--- src/rtl/shift_rotate_seq.sv ---
// shift_rotate_seq: iterative one-bit-per-clock shift/rotate unit with valid/ready request and response ports
module shift_rotate_seq #(
    parameter int WIDTH     = 8,
    parameter int MAX_SHIFT = 9
) (
    input  logic             clk,
    input  logic             reset,
    input  logic             req_valid,
    output logic             req_ready,
    input  logic [WIDTH-1:0] req_a,
    input  logic [WIDTH-1:0] req_b,
    input  logic [2:0]       req_control,
    input  logic             flush,
    output logic             res_valid,
    input  logic             res_ready,
    output logic [WIDTH-1:0] res_data,
    output logic [3:0]       res_flags
);
    localparam int CW = $clog2(MAX_SHIFT + 1);
    localparam int RW = $clog2(WIDTH);
    localparam logic [WIDTH-1:0] MAXB = WIDTH'(MAX_SHIFT);
    typedef enum logic [1:0] {IDLE, BUSY, DONE} state_t;
    state_t r_state, w_next;
    logic [WIDTH-1:0] r_data, w_step;
    logic [CW-1:0] r_cnt, w_n;
    logic [2:0] r_op;
    logic r_cf, r_a7, w_cf, w_right, w_fill_r, w_fill_l, w_accept;
    always_comb begin
        w_n = req_control[2] ? CW'(req_b[RW-1:0]) : (req_b > MAXB ? CW'(MAX_SHIFT) : req_b[CW-1:0]);
        w_accept = !flush && r_state == IDLE && req_valid;
        w_next = flush ? IDLE :
                 r_state == IDLE ? (req_valid ? (w_n == '0 ? DONE : BUSY) : IDLE) :
                 r_state == BUSY ? (r_cnt == CW'(1) ? DONE : BUSY) :
                 (res_ready ? IDLE : DONE);
    end
    // rotates wrap the outgoing bit; arithmetic right replicates the sign bit
    always_comb begin
        w_right = r_op[2] ? r_op[0] : ~r_op[1];
        w_fill_r = r_op[2] ? r_data[0] : (~r_op[0] & r_data[WIDTH-1]);
        w_fill_l = r_op[2] & r_data[WIDTH-1];
        w_step = w_right ? {w_fill_r, r_data[WIDTH-1:1]} : {r_data[WIDTH-2:0], w_fill_l};
        w_cf = w_right ? r_data[0] : r_data[WIDTH-1];
    end
    always_ff @(posedge clk or posedge reset) begin
        if (reset) begin
            r_state <= IDLE;
            r_data <= '0;
            r_cnt <= '0;
            r_op <= '0;
            r_cf <= 1'b0;
            r_a7 <= 1'b0;
        end else begin
            r_state <= w_next;
            if (w_accept) begin
                r_data <= req_a;
                r_op <= req_control;
                r_cnt <= w_n;
                r_cf <= 1'b0;
                r_a7 <= req_a[WIDTH-1];
            end else if (!flush && r_state == BUSY) begin
                r_data <= w_step;
                r_cf <= w_cf;
                r_cnt <= r_cnt - 1'b1;
            end
        end
    end
    always_comb begin
        req_ready = r_state == IDLE;
        res_valid = r_state == DONE;
        res_data = r_data;
        res_flags = r_state == DONE ? {r_cf, ~|r_data, r_data[WIDTH-1], ~r_op[2] & (r_a7 ^ r_data[WIDTH-1])} : 4'b0000;
    end
endmodule

--- config.mk ---
export PLATFORM = asap7
export DESIGN_NAME = shift_rotate_seq
export DESIGN_NICKNAME = d
export VERILOG_FILES = /design/src/rtl/shift_rotate_seq.sv
export SDC_FILE = /design/constraint.sdc
export NUM_CORES = 1
export LEC_CHECK = 0
export ABC_AREA = 1
export BUFFER_PORTS_ARGS = -buffer_cell BUFx2_ASAP7_75t_R
export CORE_MARGIN = 1
export CORE_UTILIZATION = 36
export CORNER = BC
export CTS_CLUSTER_SIZE = 14
export DETAILED_ROUTE_END_ITERATION = 8
export SYNTH_ARGS = -nofsm -noshare
export SYNTH_HDL_FRONTEND = slang
export SYNTH_SLANG_ARGS = --single-unit
--- constraint.sdc ---
# times in ps, capacitances in fF
create_clock -name clk -period 176 [get_ports clk]
set_input_delay 17.6 -clock clk [delete_from_list [all_inputs] [get_ports clk]]
set_output_delay 17.6 -clock clk [all_outputs]
set_load 1 [all_outputs]
Yosys cells after proc, flatten, opt, wreduce, memory -nomap -nowiden
Index checks and enable logic that the tools add are counted.
Storage, ports and cells
  word-level logic and storage cells: 47
  input port bits: 24
  flip-flop bits (word level): 19
  output and inout bits: 14
Operators by class
  bitwise operators: 7
  reductions and logical operators: 9
  add/subtract/negate cells: 1
  order comparisons: 1
  eq/ne operators: 3
  mux-type cells: 20
Operator list (count)
  $mux W8: 3
  $mux W4: 5
  $mux W2: 7
  $gt A8 B4 Y1 const B: 1
  $reduce_or A8 Y1: 1
  $mux W1: 5
  $eq A4 B1 Y1 const B: 1
  $logic_not A4 Y1: 1
  $sub A4 B1 Y4 const B: 1
  $and A1 B1 Y1: 3
  $logic_and A1 B1 Y1: 3
  $not A1 Y1: 3
  $eq A2 B1 Y1 const B: 1
  $eq A2 B2 Y1 const B: 1
  $logic_not A1 Y1: 2
  $logic_not A2 Y1: 1
  $reduce_bool A2 Y1: 1
  $xor A1 B1 Y1: 1

Logic depth before layout (Yosys ltp)
Gate-level depths: netlist (run 1).
  depth after elaboration: 8
  mapped depth: 8
  depth with buffers taken out: 7

Worst setup path before layout (run 1)
Ideal clock, no wire load.
  kind: register -> register
  start: register r_state[1]
  end: register r_data[0], in the netlist res_data[0]
  arrival time: 150.5 ps
  path buffers: 1
  setup slack: 10.4 ps
  clock period less this slack: 165.6 ps
  setup time: 15.1 ps
  data required time: 160.9 ps
  cell stages (with the launch flop): 7
  cell sequence: DFFASRHQNx1 > INVx2 > AOI211x1 > BUFx5 > NAND2x1 > NOR2x1 > AOI21x1
On the way
  cells in the longest elaborated chain, start to end: 4
  elaborated cells between the ends (all ways): 7
  classes of those cells: 1 x eq/ne; 1 x mux; 5 x reduce/logical
RTL lines
  from (decl): line 23  | state_t r_state, w_next;
  from (signal assigned): line 53  | r_state <= w_next;
  $logic_not A2 Y1: line 30  | w_accept = !flush && r_state == IDLE && req_valid;
  $logic_and A1 B1 Y1 (2 in series): line 30
  $mux W8 / $reduce_bool A2 Y1 (equally long branches)
  to (signal assigned): line 55  | r_data <= req_a;
  to (signal assigned): line 61  | r_data <= w_step;
  to (decl): line 24  | logic [WIDTH-1:0] r_data, w_step;
Several ways; a longest one is shown, not always the timed one.
A chain may end at the register's enable or synchronous reset.

Final worst setup path (run 1)
  start: register r_state[0]
  end: register r_cnt[0]
On the way
  cells in the longest elaborated chain, start to end: 4
  elaborated cells between the ends (all ways): 7
  classes of those cells: 1 x eq/ne; 1 x mux; 5 x reduce/logical
RTL lines
  $logic_not A2 Y1: line 30
  $logic_and A1 B1 Y1 (2 in series): line 30
  $mux W4 / $reduce_bool A2 Y1 (equally long branches)
  to (signal assigned): line 57  | r_cnt <= w_n;
  to (signal assigned): line 63  | r_cnt <= r_cnt - 1'b1;
  to (decl): line 25  | logic [CW-1:0] r_cnt, w_n;
Several ways; a longest one is shown, not always the timed one.

==> flow_summary.json, run 1 <==
{
  "outcome": "completed",
  "drv_cap": 0,
  "clock.fmax_mhz": 5790,
  "multi_input_area_um2": 13.5,
  "clkSlewWorstSetupHoldPaths_ps": 27,
  "drtIter0Drc": 28,
  "vdd_drop_max_mv": 7.59,
  "clk_latency_ps": 35,
  "cp_max_fo": 12,
  "slew-limit-headroom_pct": 62.1,
  "slowest_stage": "DFFASRHQNx1",
  "clock-root-buffer": "BUFx2",
  "worstPathArrival_ps": 194,
  "gr-usage-all-layers_pct": 5.78,
  "period_share_pct": 98.2,
  "cts_tree": "done",
  "max_slew.worst_pin.slew_ps": 121,
  "cts_max_level": 1,
  "viasPerCell": 5.59,
  "die_h_um": 9.89,
  "nets": 280,
  "p_leak_uw": 0.0150,
  "dp.final_hpwl_um": 358,
  "holdWs_ps": 3.75,
  "fp.dieW_um": 9.89,
  "synth_top_cell_area_share_pct": 32.1,
  "routed_wirelength_um": 444,
  "portBuffers": 37,
  "drive_gt1_share_pct": 32.5,
  "ys_seq_area_share_pct": 32.1,
  "end_kind": "register",
  "path_class": "register to register",
  "synth_top_area_cell": "DFFASRHQNx1",
  "num_rows": 28,
  "setup_ws_ps": 3.19,
  "boundaryPins": 38,
  "syn_inst": 178,
  "critical_path.max_stage_delay_ps": 51,
  "drt-wirelength-per-cell_um": 1.43,
  "powerDensity_nw_per_um2": 39900,
  "synth.avg_cell_area_um2": 0.126,
  "grt_pass1_vias": 1661,
  "grt_max_degree": 20,
  "ant_nets": 0,
  "finalSetupViolations": 0,
  "cts_resized": 0,
  "core_area_um2": 59.2,
  "fin_util_pct": 49.4,
  "grt_first_pass_wirelength_um": 734,
  "final_max_slew_viol_count": 0,
  "syn-cell-area_um2": 22.4,
  "setup_tns_ps": 0,
  "drc": 0,
  "path_cells": "BUFx3, AND2x4, NAND2x2, NOR2x1, AND2x2, OAI21x1",
  "crit_family": "simple AND/OR/NAND/NOR gates",
  "cts_buffers": 3,
  "ys_top_cells_by_area": "DFFASRHQNx1, NAND2x1, OAI21x1",
  "seqCellArea_um2": 7.20,
  "min_period_ps": 173,
  "synthToLayoutAreaGrowth_pct": 30.5,
  "ys_seq_elements": 19,
  "cts_sinks": 19,
  "finalClockSkew_ps": 3.80,
  "synth.distinct_cells": 26,
  "path_buf_inv": 1,
  "ys.warnings.count": 1,
  "finalHoldViolations": 0,
  "dp_slack_ps": 6.06,
  "required_ps": 197,
  "dr.pass1.iters": 2,
  "fp.dieArea_um2": 97.9,
  "overflow": 0,
  "num_vias": 1737,
  "worstHoldPathType": "input port to register",
  "antenna_cells": 0,
  "gp_congestion": 0.538,
  "nFillCells": 347,
  "ctsLongestPathBuffers": 2,
  "postLayoutCellArea_um2": 29.3,
  "start_kind": "register",
  "placed_area_um2": 27.6,
  "start_util_pct": 37.9,
  "grt_setup_unrepaired": "no"
}
==> stage by stage <==
stage | instances | total power [uW]
after floorplan | 196 | 914
after global placement | 292 | 1030
after detailed placement | 292 | 1040
after CTS | 310 | 1170
after global routing | 311 | 1220
final | 311 | 1170
==> logic make-up (layout without fill, tap and decap cells) <==
group,after synthesis,count (layout),synth area share [%]
compound gates,44,44,22.6
buf+inv,28,87,7.67
flops,19,19,32.1
simple gates,84,84,36.0
other cells,1,19,0.195
xor+xnor,2,2,1.43
==> synthesized netlist by cell type, drive strengths merged <==
library cell	instances
AND2	3
AND3	8
AND4	3
AO21	5
AOI21	17
AOI211	1
BUF	5
DFFASRHQN	19
INV	23
NAND2	38
NAND3	3
NOR2	27
OA21	1
OAI21	19
OAI22	1
OR2	2
TIEHI	1
XNOR2	1
XOR2	1
==> cells in the final DEF (no fill, tap or decap) <==
cell,count
AND2x2,2
OAI21x1,19
DFFASRHQNx1,19
NOR2x2,2
NAND2x1,33
BUFx2,51
NOR2x1,25
AO21x1,5
AOI21x1,17
AND4x1,3
INVx2,3
NAND3x1,3
BUFx12,1
AND3x1,8
BUFx6f,1
OA21x2,1
XNOR2x2,1
INVx1,19
OAI22x1,1
XOR2x2,1
BUFx3,11
INVx3,1
NAND2x2,5
TIEHIx1,19
AOI211x1,1
AND2x4,1
OR2x2,2
==> layout make-up <==
type,count,area share [%]
flip-flops and latches,19,24.6
well taps,56,5.58
repair buffers,60,15.7
multi-input cells,130,46.0
clock buffers,4,1.54
tie cells,19,2.84
inverters,23,3.69
==> registers in the layout (all words and copies together) (netlist names) <==
signal and flops:
res_data 8, r_cnt 4, r_op 3, r_state 2
r_a7 1, r_cf 1
==> path summary, 6_finish.rpt <==
path / cells after the start / startpoint / end / slack (ps)
setup / recovery: 6 / r_state[0]$_DFF_PP0_ / r_cnt[0]$_DFFE_PP0P_ / 3
hold / removal: 3 / req_control[0] / r_op[0]$_DFFE_PP0P_ / 4
setup reg to reg: 6 / r_state[0]$_DFF_PP0_ / r_cnt[0]$_DFFE_PP0P_ / 3
hold reg to reg: 1 / r_cf$_DFFE_PP0P_ / r_cf$_DFFE_PP0P_ / 40
max in group asynchronous: 2 / reset / r_a7$_DFFE_PP0P_ / 148
min in group asynchronous: 2 / reset / res_data[6]$_DFFE_PP0P_ / 8
==> what timing repair did <==
item | in CTS | in global routing
hold endpoints to repair | 12 | 0
hold buffers | 11 | 0
pin swaps | 1 | 2
setup buffers | 3 | 2
setup endpoints to repair | 3 | 3
cloned | 0 | 0
==> power by group <==
| part | total [uW] | switching [uW] | internal [uW] |
|---|---|---|---|
| combinational | 695 | 393 | 302 |
| clock | 115 | 53.9 | 61.5 |
| sequential | 359 | 95.7 | 263 |
| total | 1170 | 542 | 627 |
==> worst register-to-register path: cells and delay by family (launching register included) <==
kind                   cells  stage delay [ps]
AND/OR/NAND/NOR            4               78
AO/OA/AOI/OAI              1                9
buffers and inverters      1               21
flip-flops                 1               51
==> routing by layer <==
metal | wire length, um | GRT usage, %
M6 | 0 | 0
M3 | 201 | 11.0
M5 | 31 | 2.71
M4 | 34 | 1.61
M2 | 176 | 13.0
M7 | 0 | 0
Power figures use the tool's default switching activity.
==> run 2, diff against run 1 <==
--- a/config.mk
+++ b/config.mk
@@ -7,11 +7,14 @@
 export LEC_CHECK = 0
 export ABC_AREA = 1
 export BUFFER_PORTS_ARGS = -buffer_cell BUFx2_ASAP7_75t_R
+export CELL_PAD_IN_SITES_DETAIL_PLACEMENT = 1
+export CELL_PAD_IN_SITES_GLOBAL_PLACEMENT = 1
 export CORE_MARGIN = 1
 export CORE_UTILIZATION = 36
 export CORNER = BC
 export CTS_CLUSTER_SIZE = 14
 export DETAILED_ROUTE_END_ITERATION = 8
+export PLACE_DENSITY_LB_ADDON = 0.1
 export SYNTH_ARGS = -nofsm -noshare
 export SYNTH_HDL_FRONTEND = slang
 export SYNTH_SLANG_ARGS = --single-unit
==> constraint.sdc (replaced) <==
# times in ps, capacitances in fF
create_clock -name clk -period 170 [get_ports clk]
set_input_delay 17 -clock clk [delete_from_list [all_inputs] [get_ports clk]]
set_output_delay 17 -clock clk [all_outputs]
set_load 1 [all_outputs]
==> run 2 against run 1 <==
Effect of this change: non-clock buffer count rose by 8; clock skew fell by 0.87 ps; core utilization rose by 1.5 points; largest power group unchanged; via count rose by 2.4%; final cell count rose by 2.6%.
==> flow_summary.json, run 2 (synthesis results as in run 1) <==
{
  "outcome": "completed",
  "slew-limit-headroom_pct": 59.9,
  "path_class": "register to output pin",
  "min_period_ps": 169,
  "max_slew.worst_pin.slew_ps": 128,
  "clkSlewWorstSetupHoldPaths_ps": 27,
  "drtIter0Drc": 17,
  "p_int_uw": 677,
  "largest_register_ffs": 8,
  "clk_latency_ps": 35,
  "placed_area_um2": 28.2,
  "num_rows": 28,
  "power_frac_comb_pct": 61.1,
  "core_area_um2": 59.2,
  "viasPerCell": 5.57,
  "drt-wirelength-per-cell_um": 1.57,
  "boundaryPins": 38,
  "required_ps": 153,
  "end_kind": "output pin",
  "routed_wirelength_um": 502,
  "gp_congestion": 0.539,
  "ant_nets": 0,
  "finalClockSkew_ps": 2.93,
  "synthToLayoutAreaGrowth_pct": 34.4,
  "antenna_cells": 0,
  "cts_max_level": 1,
  "fp.dieW_um": 9.89,
  "cts_sinks": 19,
  "path_cells": "INVx1, AND3x1, BUFx2",
  "vdd_drop_max_mv": 7.79,
  "worstHoldPathType": "input port to register",
  "final_common_cell": "BUFx2",
  "nFillCells": 465,
  "power_uw": 1260,
  "worstPathArrival_ps": 152,
  "start_kind": "register",
  "grt_max_degree": 20,
  "die_h_um": 9.89,
  "drv_cap": 0,
  "finalHoldViolations": 0,
  "switchingPower_uw": 579,
  "start_util_pct": 37.9,
  "cts_tree": "done",
  "period_share_pct": 99.7,
  "grt_pass1_vias": 1917,
  "critical_path.max_stage_delay_ps": 58,
  "portBuffers": 37,
  "num_vias": 1778,
  "gr-usage-all-layers_pct": 6.57,
  "grt_first_pass_wirelength_um": 831,
  "switching_share_pct": 46.1,
  "grt_setup_unrepaired": "yes",
  "nets": 288,
  "power_frac_clock_pct": 9.7,
  "slowest_stage": "DFFASRHQNx1",
  "final_cell_mix": "BUFx2, NAND2x1, NOR2x1, BUFx3",
  "drive_gt1_share_pct": 35.0,
  "dr.pass1.iters": 3,
  "seq_power_share_pct": 29.2,
  "clock-root-buffer": "BUFx2",
  "finalSetupViolations": 0,
  "dp.final_hpwl_um": 403,
  "final_max_slew_viol_count": 0,
  "clock.fmax_mhz": 5900,
  "p_leak_uw": 0.0159,
  "drc": 0,
  "fp.dieArea_um2": 97.9,
  "postLayoutCellArea_um2": 30.1,
  "cts_buffers": 3,
  "powerDensity_nw_per_um2": 41700,
  "cp_max_fo": 5,
  "overflow": 0,
  "ctsLongestPathBuffers": 2
}
run 2: routing by layer:
metal | GRT usage [%] | up-vias | wire (um)
M3 | 13.2 | 61 | 239
M7 | 0 | - | 0
M2 | 14.5 | 969 | 211
M1 | - | 718 | -
M5 | 2.80 | 0 | 30
M4 | 1.49 | 30 | 21
M6 | 0 | 0 | 0
run 2: power groups by stage:
stage	Sequential (uW)	Clock, uW	Combinational, uW
finish	367	122	767
global route	374	127	805
CTS	369	123	751
detailed placement	386	0	709
global placement	387	0	705
floorplan	363	0	583
run 2: area by class of cell:
cell class	count	area, um2	share of cell area, %
Clock buffer	4	0.452	1.50
Inverter	23	1.09	3.63
Multi-Input combinational cell	130	13.5	44.8
Sequential cell	19	7.20	23.9
Tap cell	56	1.63	5.42
Tie cell	19	0.831	2.76
Timing Repair Buffer	68	5.41	17.9
run 2: stage by stage:
step / setup slack [ps] / TNS [ps] / util (%) / cells / hold WS, ps
global placement: 3.68 / 0 / 47.6 / 298 / 32.6
CTS: -1.33 / -1.33 / 50.3 / 317 / 3.43
finish: 0.534 / 0 / 50.9 / 319 / 3.69
detailed placement: 1.19 / 0 / 47.6 / 298 / 32.7
floorplan: 4.40 / 0 / - / 196 / 19.9
global route: -4.27 / -8.05 / 50.9 / 319 / 2.88
run 2: critical path: cells and delay by family, from the launching register on:
| kind | cells | cell delay [ps] |
|---|---|---|
| flops | 1 | 58 |
| simple gates | 1 | 22 |
| buf+inv | 2 | 38 |
run 2: worst paths after layout:
check	startpoint	end	slack [ps]	cells past startpoint
max	res_data[7]$_DFFE_PP0P_	res_flags[1]	0.5	3
min	req_control[1]	r_op[1]$_DFFE_PP0P_	4	3
max reg2reg	r_state[1]$_DFF_PP0_	res_data[4]$_DFFE_PP0P_	7	6
min reg2reg	r_cf$_DFFE_PP0P_	r_cf$_DFFE_PP0P_	40	1
max in group asynchronous	reset	res_data[6]$_DFFE_PP0P_	139	2
min in group asynchronous	reset	r_state[1]$_DFF_PP0_	6	2
run 2: timing repair:
action                                 4_1_cts  5_1_grt
gates resized for setup                      1        5
setup buffers                                5        3
pin swaps                                    1        2
hold buffers                                11        0
endpoints found under the hold margin       12        0
setup endpoints to repair                   11       10
==> run 3, diff against run 2 <==
--- a/config.mk
+++ b/config.mk
@@ -15,6 +15,7 @@
 export CTS_CLUSTER_SIZE = 14
 export DETAILED_ROUTE_END_ITERATION = 8
 export PLACE_DENSITY_LB_ADDON = 0.1
+export REMOVE_ABC_BUFFERS = 1
 export SYNTH_ARGS = -nofsm -noshare
 export SYNTH_HDL_FRONTEND = slang
 export SYNTH_SLANG_ARGS = --single-unit
==> run 3 against run 2 <==
Effect of this change: sequential share of layout area down 0.19 points; clock-buffer cell count unchanged; sequential cell count unchanged; total power down 1.6%; routed wire length up 0.80%; critical path depth unchanged; via count up 1.1%; combinational power up 2.6%.
==> flow_summary.json, run 3 (synthesis results as in run 1) <==
{
  "grt_setup_unrepaired": "yes",
  "worstHoldPathType": "input port to register",
  "drtIter0Drc": 23,
  "largest_register_ffs": 8,
  "timing.rr.start": "r_state[0]$_DFF_PP0_",
  "end_kind": "output pin",
  "required_ps": 153,
  "nFillCells": 461,
  "drt-wirelength-per-cell_um": 1.57,
  "path_cells": "XOR2x2, AND3x1, BUFx3",
  "num_rows": 28,
  "finalSetupViolations": 0,
  "clkSlewWorstSetupHoldPaths_ps": 25,
  "slew-limit-headroom_pct": 60.8,
  "cts_buffers": 3,
  "dp.final_hpwl_um": 400,
  "endpoint": "res_flags[0]",
  "power_frac_comb_pct": 63.7,
  "final_common_cell": "BUFx2",
  "p_int_uw": 655,
  "outcome": "completed",
  "clk_latency_ps": 34,
  "powerDensity_nw_per_um2": 40700,
  "routed_wirelength_um": 506,
  "critical_path.max_stage_delay_ps": 57,
  "max_slew.worst_pin.slew_ps": 125,
  "seq_power_share_pct": 29.4,
  "fp.dieW_um": 9.89,
  "path_class": "register to output pin",
  "grt_max_degree": 20,
  "multi_input_area_um2": 13.5,
  "finalClockSkew_ps": 2.35,
  "switching_share_pct": 47.0,
  "vdd_drop_max_mv": 6.48,
  "grt_first_pass_wirelength_um": 817,
  "timing.critical_path.from": "res_data[7]$_DFFE_PP0P_",
  "r2r-end": "res_data[4]$_DFFE_PP0P_",
  "r2r_slack_ps": 4,
  "drive_gt1_share_pct": 36.5,
  "cp_max_fo": 4,
  "clock-root-buffer": "BUFx2",
  "start_util_pct": 37.9,
  "fp.dieArea_um2": 97.9,
  "antenna_cells": 0,
  "gr-usage-all-layers_pct": 6.59,
  "seqCellArea_um2": 7.20,
  "start_kind": "register",
  "worstPathArrival_ps": 150,
  "cts_max_level": 1,
  "rr_worst_depth": 7,
  "period_share_pct": 98.2,
  "min_period_ps": 167,
  "core_area_um2": 59.2,
  "placed_area_um2": 27.9,
  "p_leak_uw": 0.0162,
  "synthToLayoutAreaGrowth_pct": 35.5,
  "drv_cap": 0,
  "num_vias": 1797,
  "fin_util_pct": 51.3,
  "viasPerCell": 5.58,
  "overflow": 0,
  "postLayoutCellArea_um2": 30.4,
  "nets": 291,
  "boundaryPins": 38,
  "cts_sinks": 19,
  "final_max_slew_viol_count": 0,
  "ctsLongestPathBuffers": 2,
  "finalHoldViolations": 0,
  "power_frac_clock_pct": 6.9,
  "dr.pass1.iters": 2,
  "slowest_stage": "DFFASRHQNx1",
  "gp_congestion": 0.517,
  "drc": 0,
  "switchingPower_uw": 580,
  "ant_nets": 0,
  "grt_pass1_vias": 1824,
  "portBuffers": 37,
  "die_h_um": 9.89,
  "final_cell_mix": "BUFx2, NAND2x1, NOR2x1, BUFx3",
  "min_path_cells": 3,
  "clock.fmax_mhz": 5990,
  "power_uw": 1240,
  "cts_tree": "done"
}
-- run 3: changes by cell type in the layout (fill, tap and decap cells not counted), sizes merged --
| cell | before | now |
|---|---|---|
| BUF | 72 | 75 |
-- run 3: power groups by stage --
stage          Combinational [uW]  Sequential [uW]  Clock (uW)
5_1_grt                       828              370        91.2
3_5_place_dp                  705              383           0
4_1_cts                       752              369        87.3
3_3_place_gp                  700              383           0
2_1_floorplan                 552              377           0
6_report                      787              363        85.3
-- run 3: final cells by class --
class,count,area share [%]
Multi-Input combinational cell,130,44.5
Inverter,23,3.65
Sequential cell,19,23.7
Timing Repair Buffer,71,19.1
Tap cell,56,5.37
Clock buffer,4,0.960
Tie cell,19,2.74
-- run 3: worst max-delay path: cells and delay by family, from the launching register on --
kind | cells | cell delay [ps]
and+or+nand+nor | 1 | 17
DFF | 1 | 57
xor gates and xnor gates | 1 | 29
buffers and inverters | 1 | 12
-- run 3: what timing repair did --
action	4_1_cts	5_1_grt
gates cloned	0	0
setup endpoints to repair	4	11
pin swaps	1	5
setup buffers	5	9
resized for setup	2	4
hold buffers	11	0
endpoints found under the hold margin	12	0
-- run 3: how the worst min path moves through the flow --
stage | start | end | slack, ps
2_1_floorplan | req_a[7] | r_a7$_DFFE_PP0P_ | 20
3_3_place_gp | req_control[0] | r_op[0]$_DFFE_PP0P_ | 32
3_5_place_dp | req_control[0] | r_op[0]$_DFFE_PP0P_ | 32
4_1_cts | req_control[0] | r_op[0]$_DFFE_PP0P_ | 4
5_1_grt | req_control[0] | r_op[0]$_DFFE_PP0P_ | 3
6_report | req_control[0] | r_op[0]$_DFFE_PP0P_ | 4
-- run 3: through the flow --
| step | setup TNS, ps | setup WS, ps | std cells | hold WS, ps |
|---|---|---|---|---|
| final | 0 | 3.12 | 322 | 4.37 |
| after global placement | 0 | 8.78 | 293 | 32.0 |
| after global routing | -6.06 | -2.03 | 322 | 2.67 |
| after floorplan | -436 | -49.6 | 191 | 19.9 |
| after CTS | 0 | 0.0758 | 313 | 3.55 |
| after detailed placement | 0 | 4.88 | 293 | 32.1 |
-- run 3: metal layers --
layer  global-route usage, %  wire (um)  up-vias
M7                         0          0        -
M6                         0          0        0
M5                      2.15         20        0
M4                      2.32         30       23
M3                      14.6        266       63
M2                      12.8        189      987
M1                         -          -      724
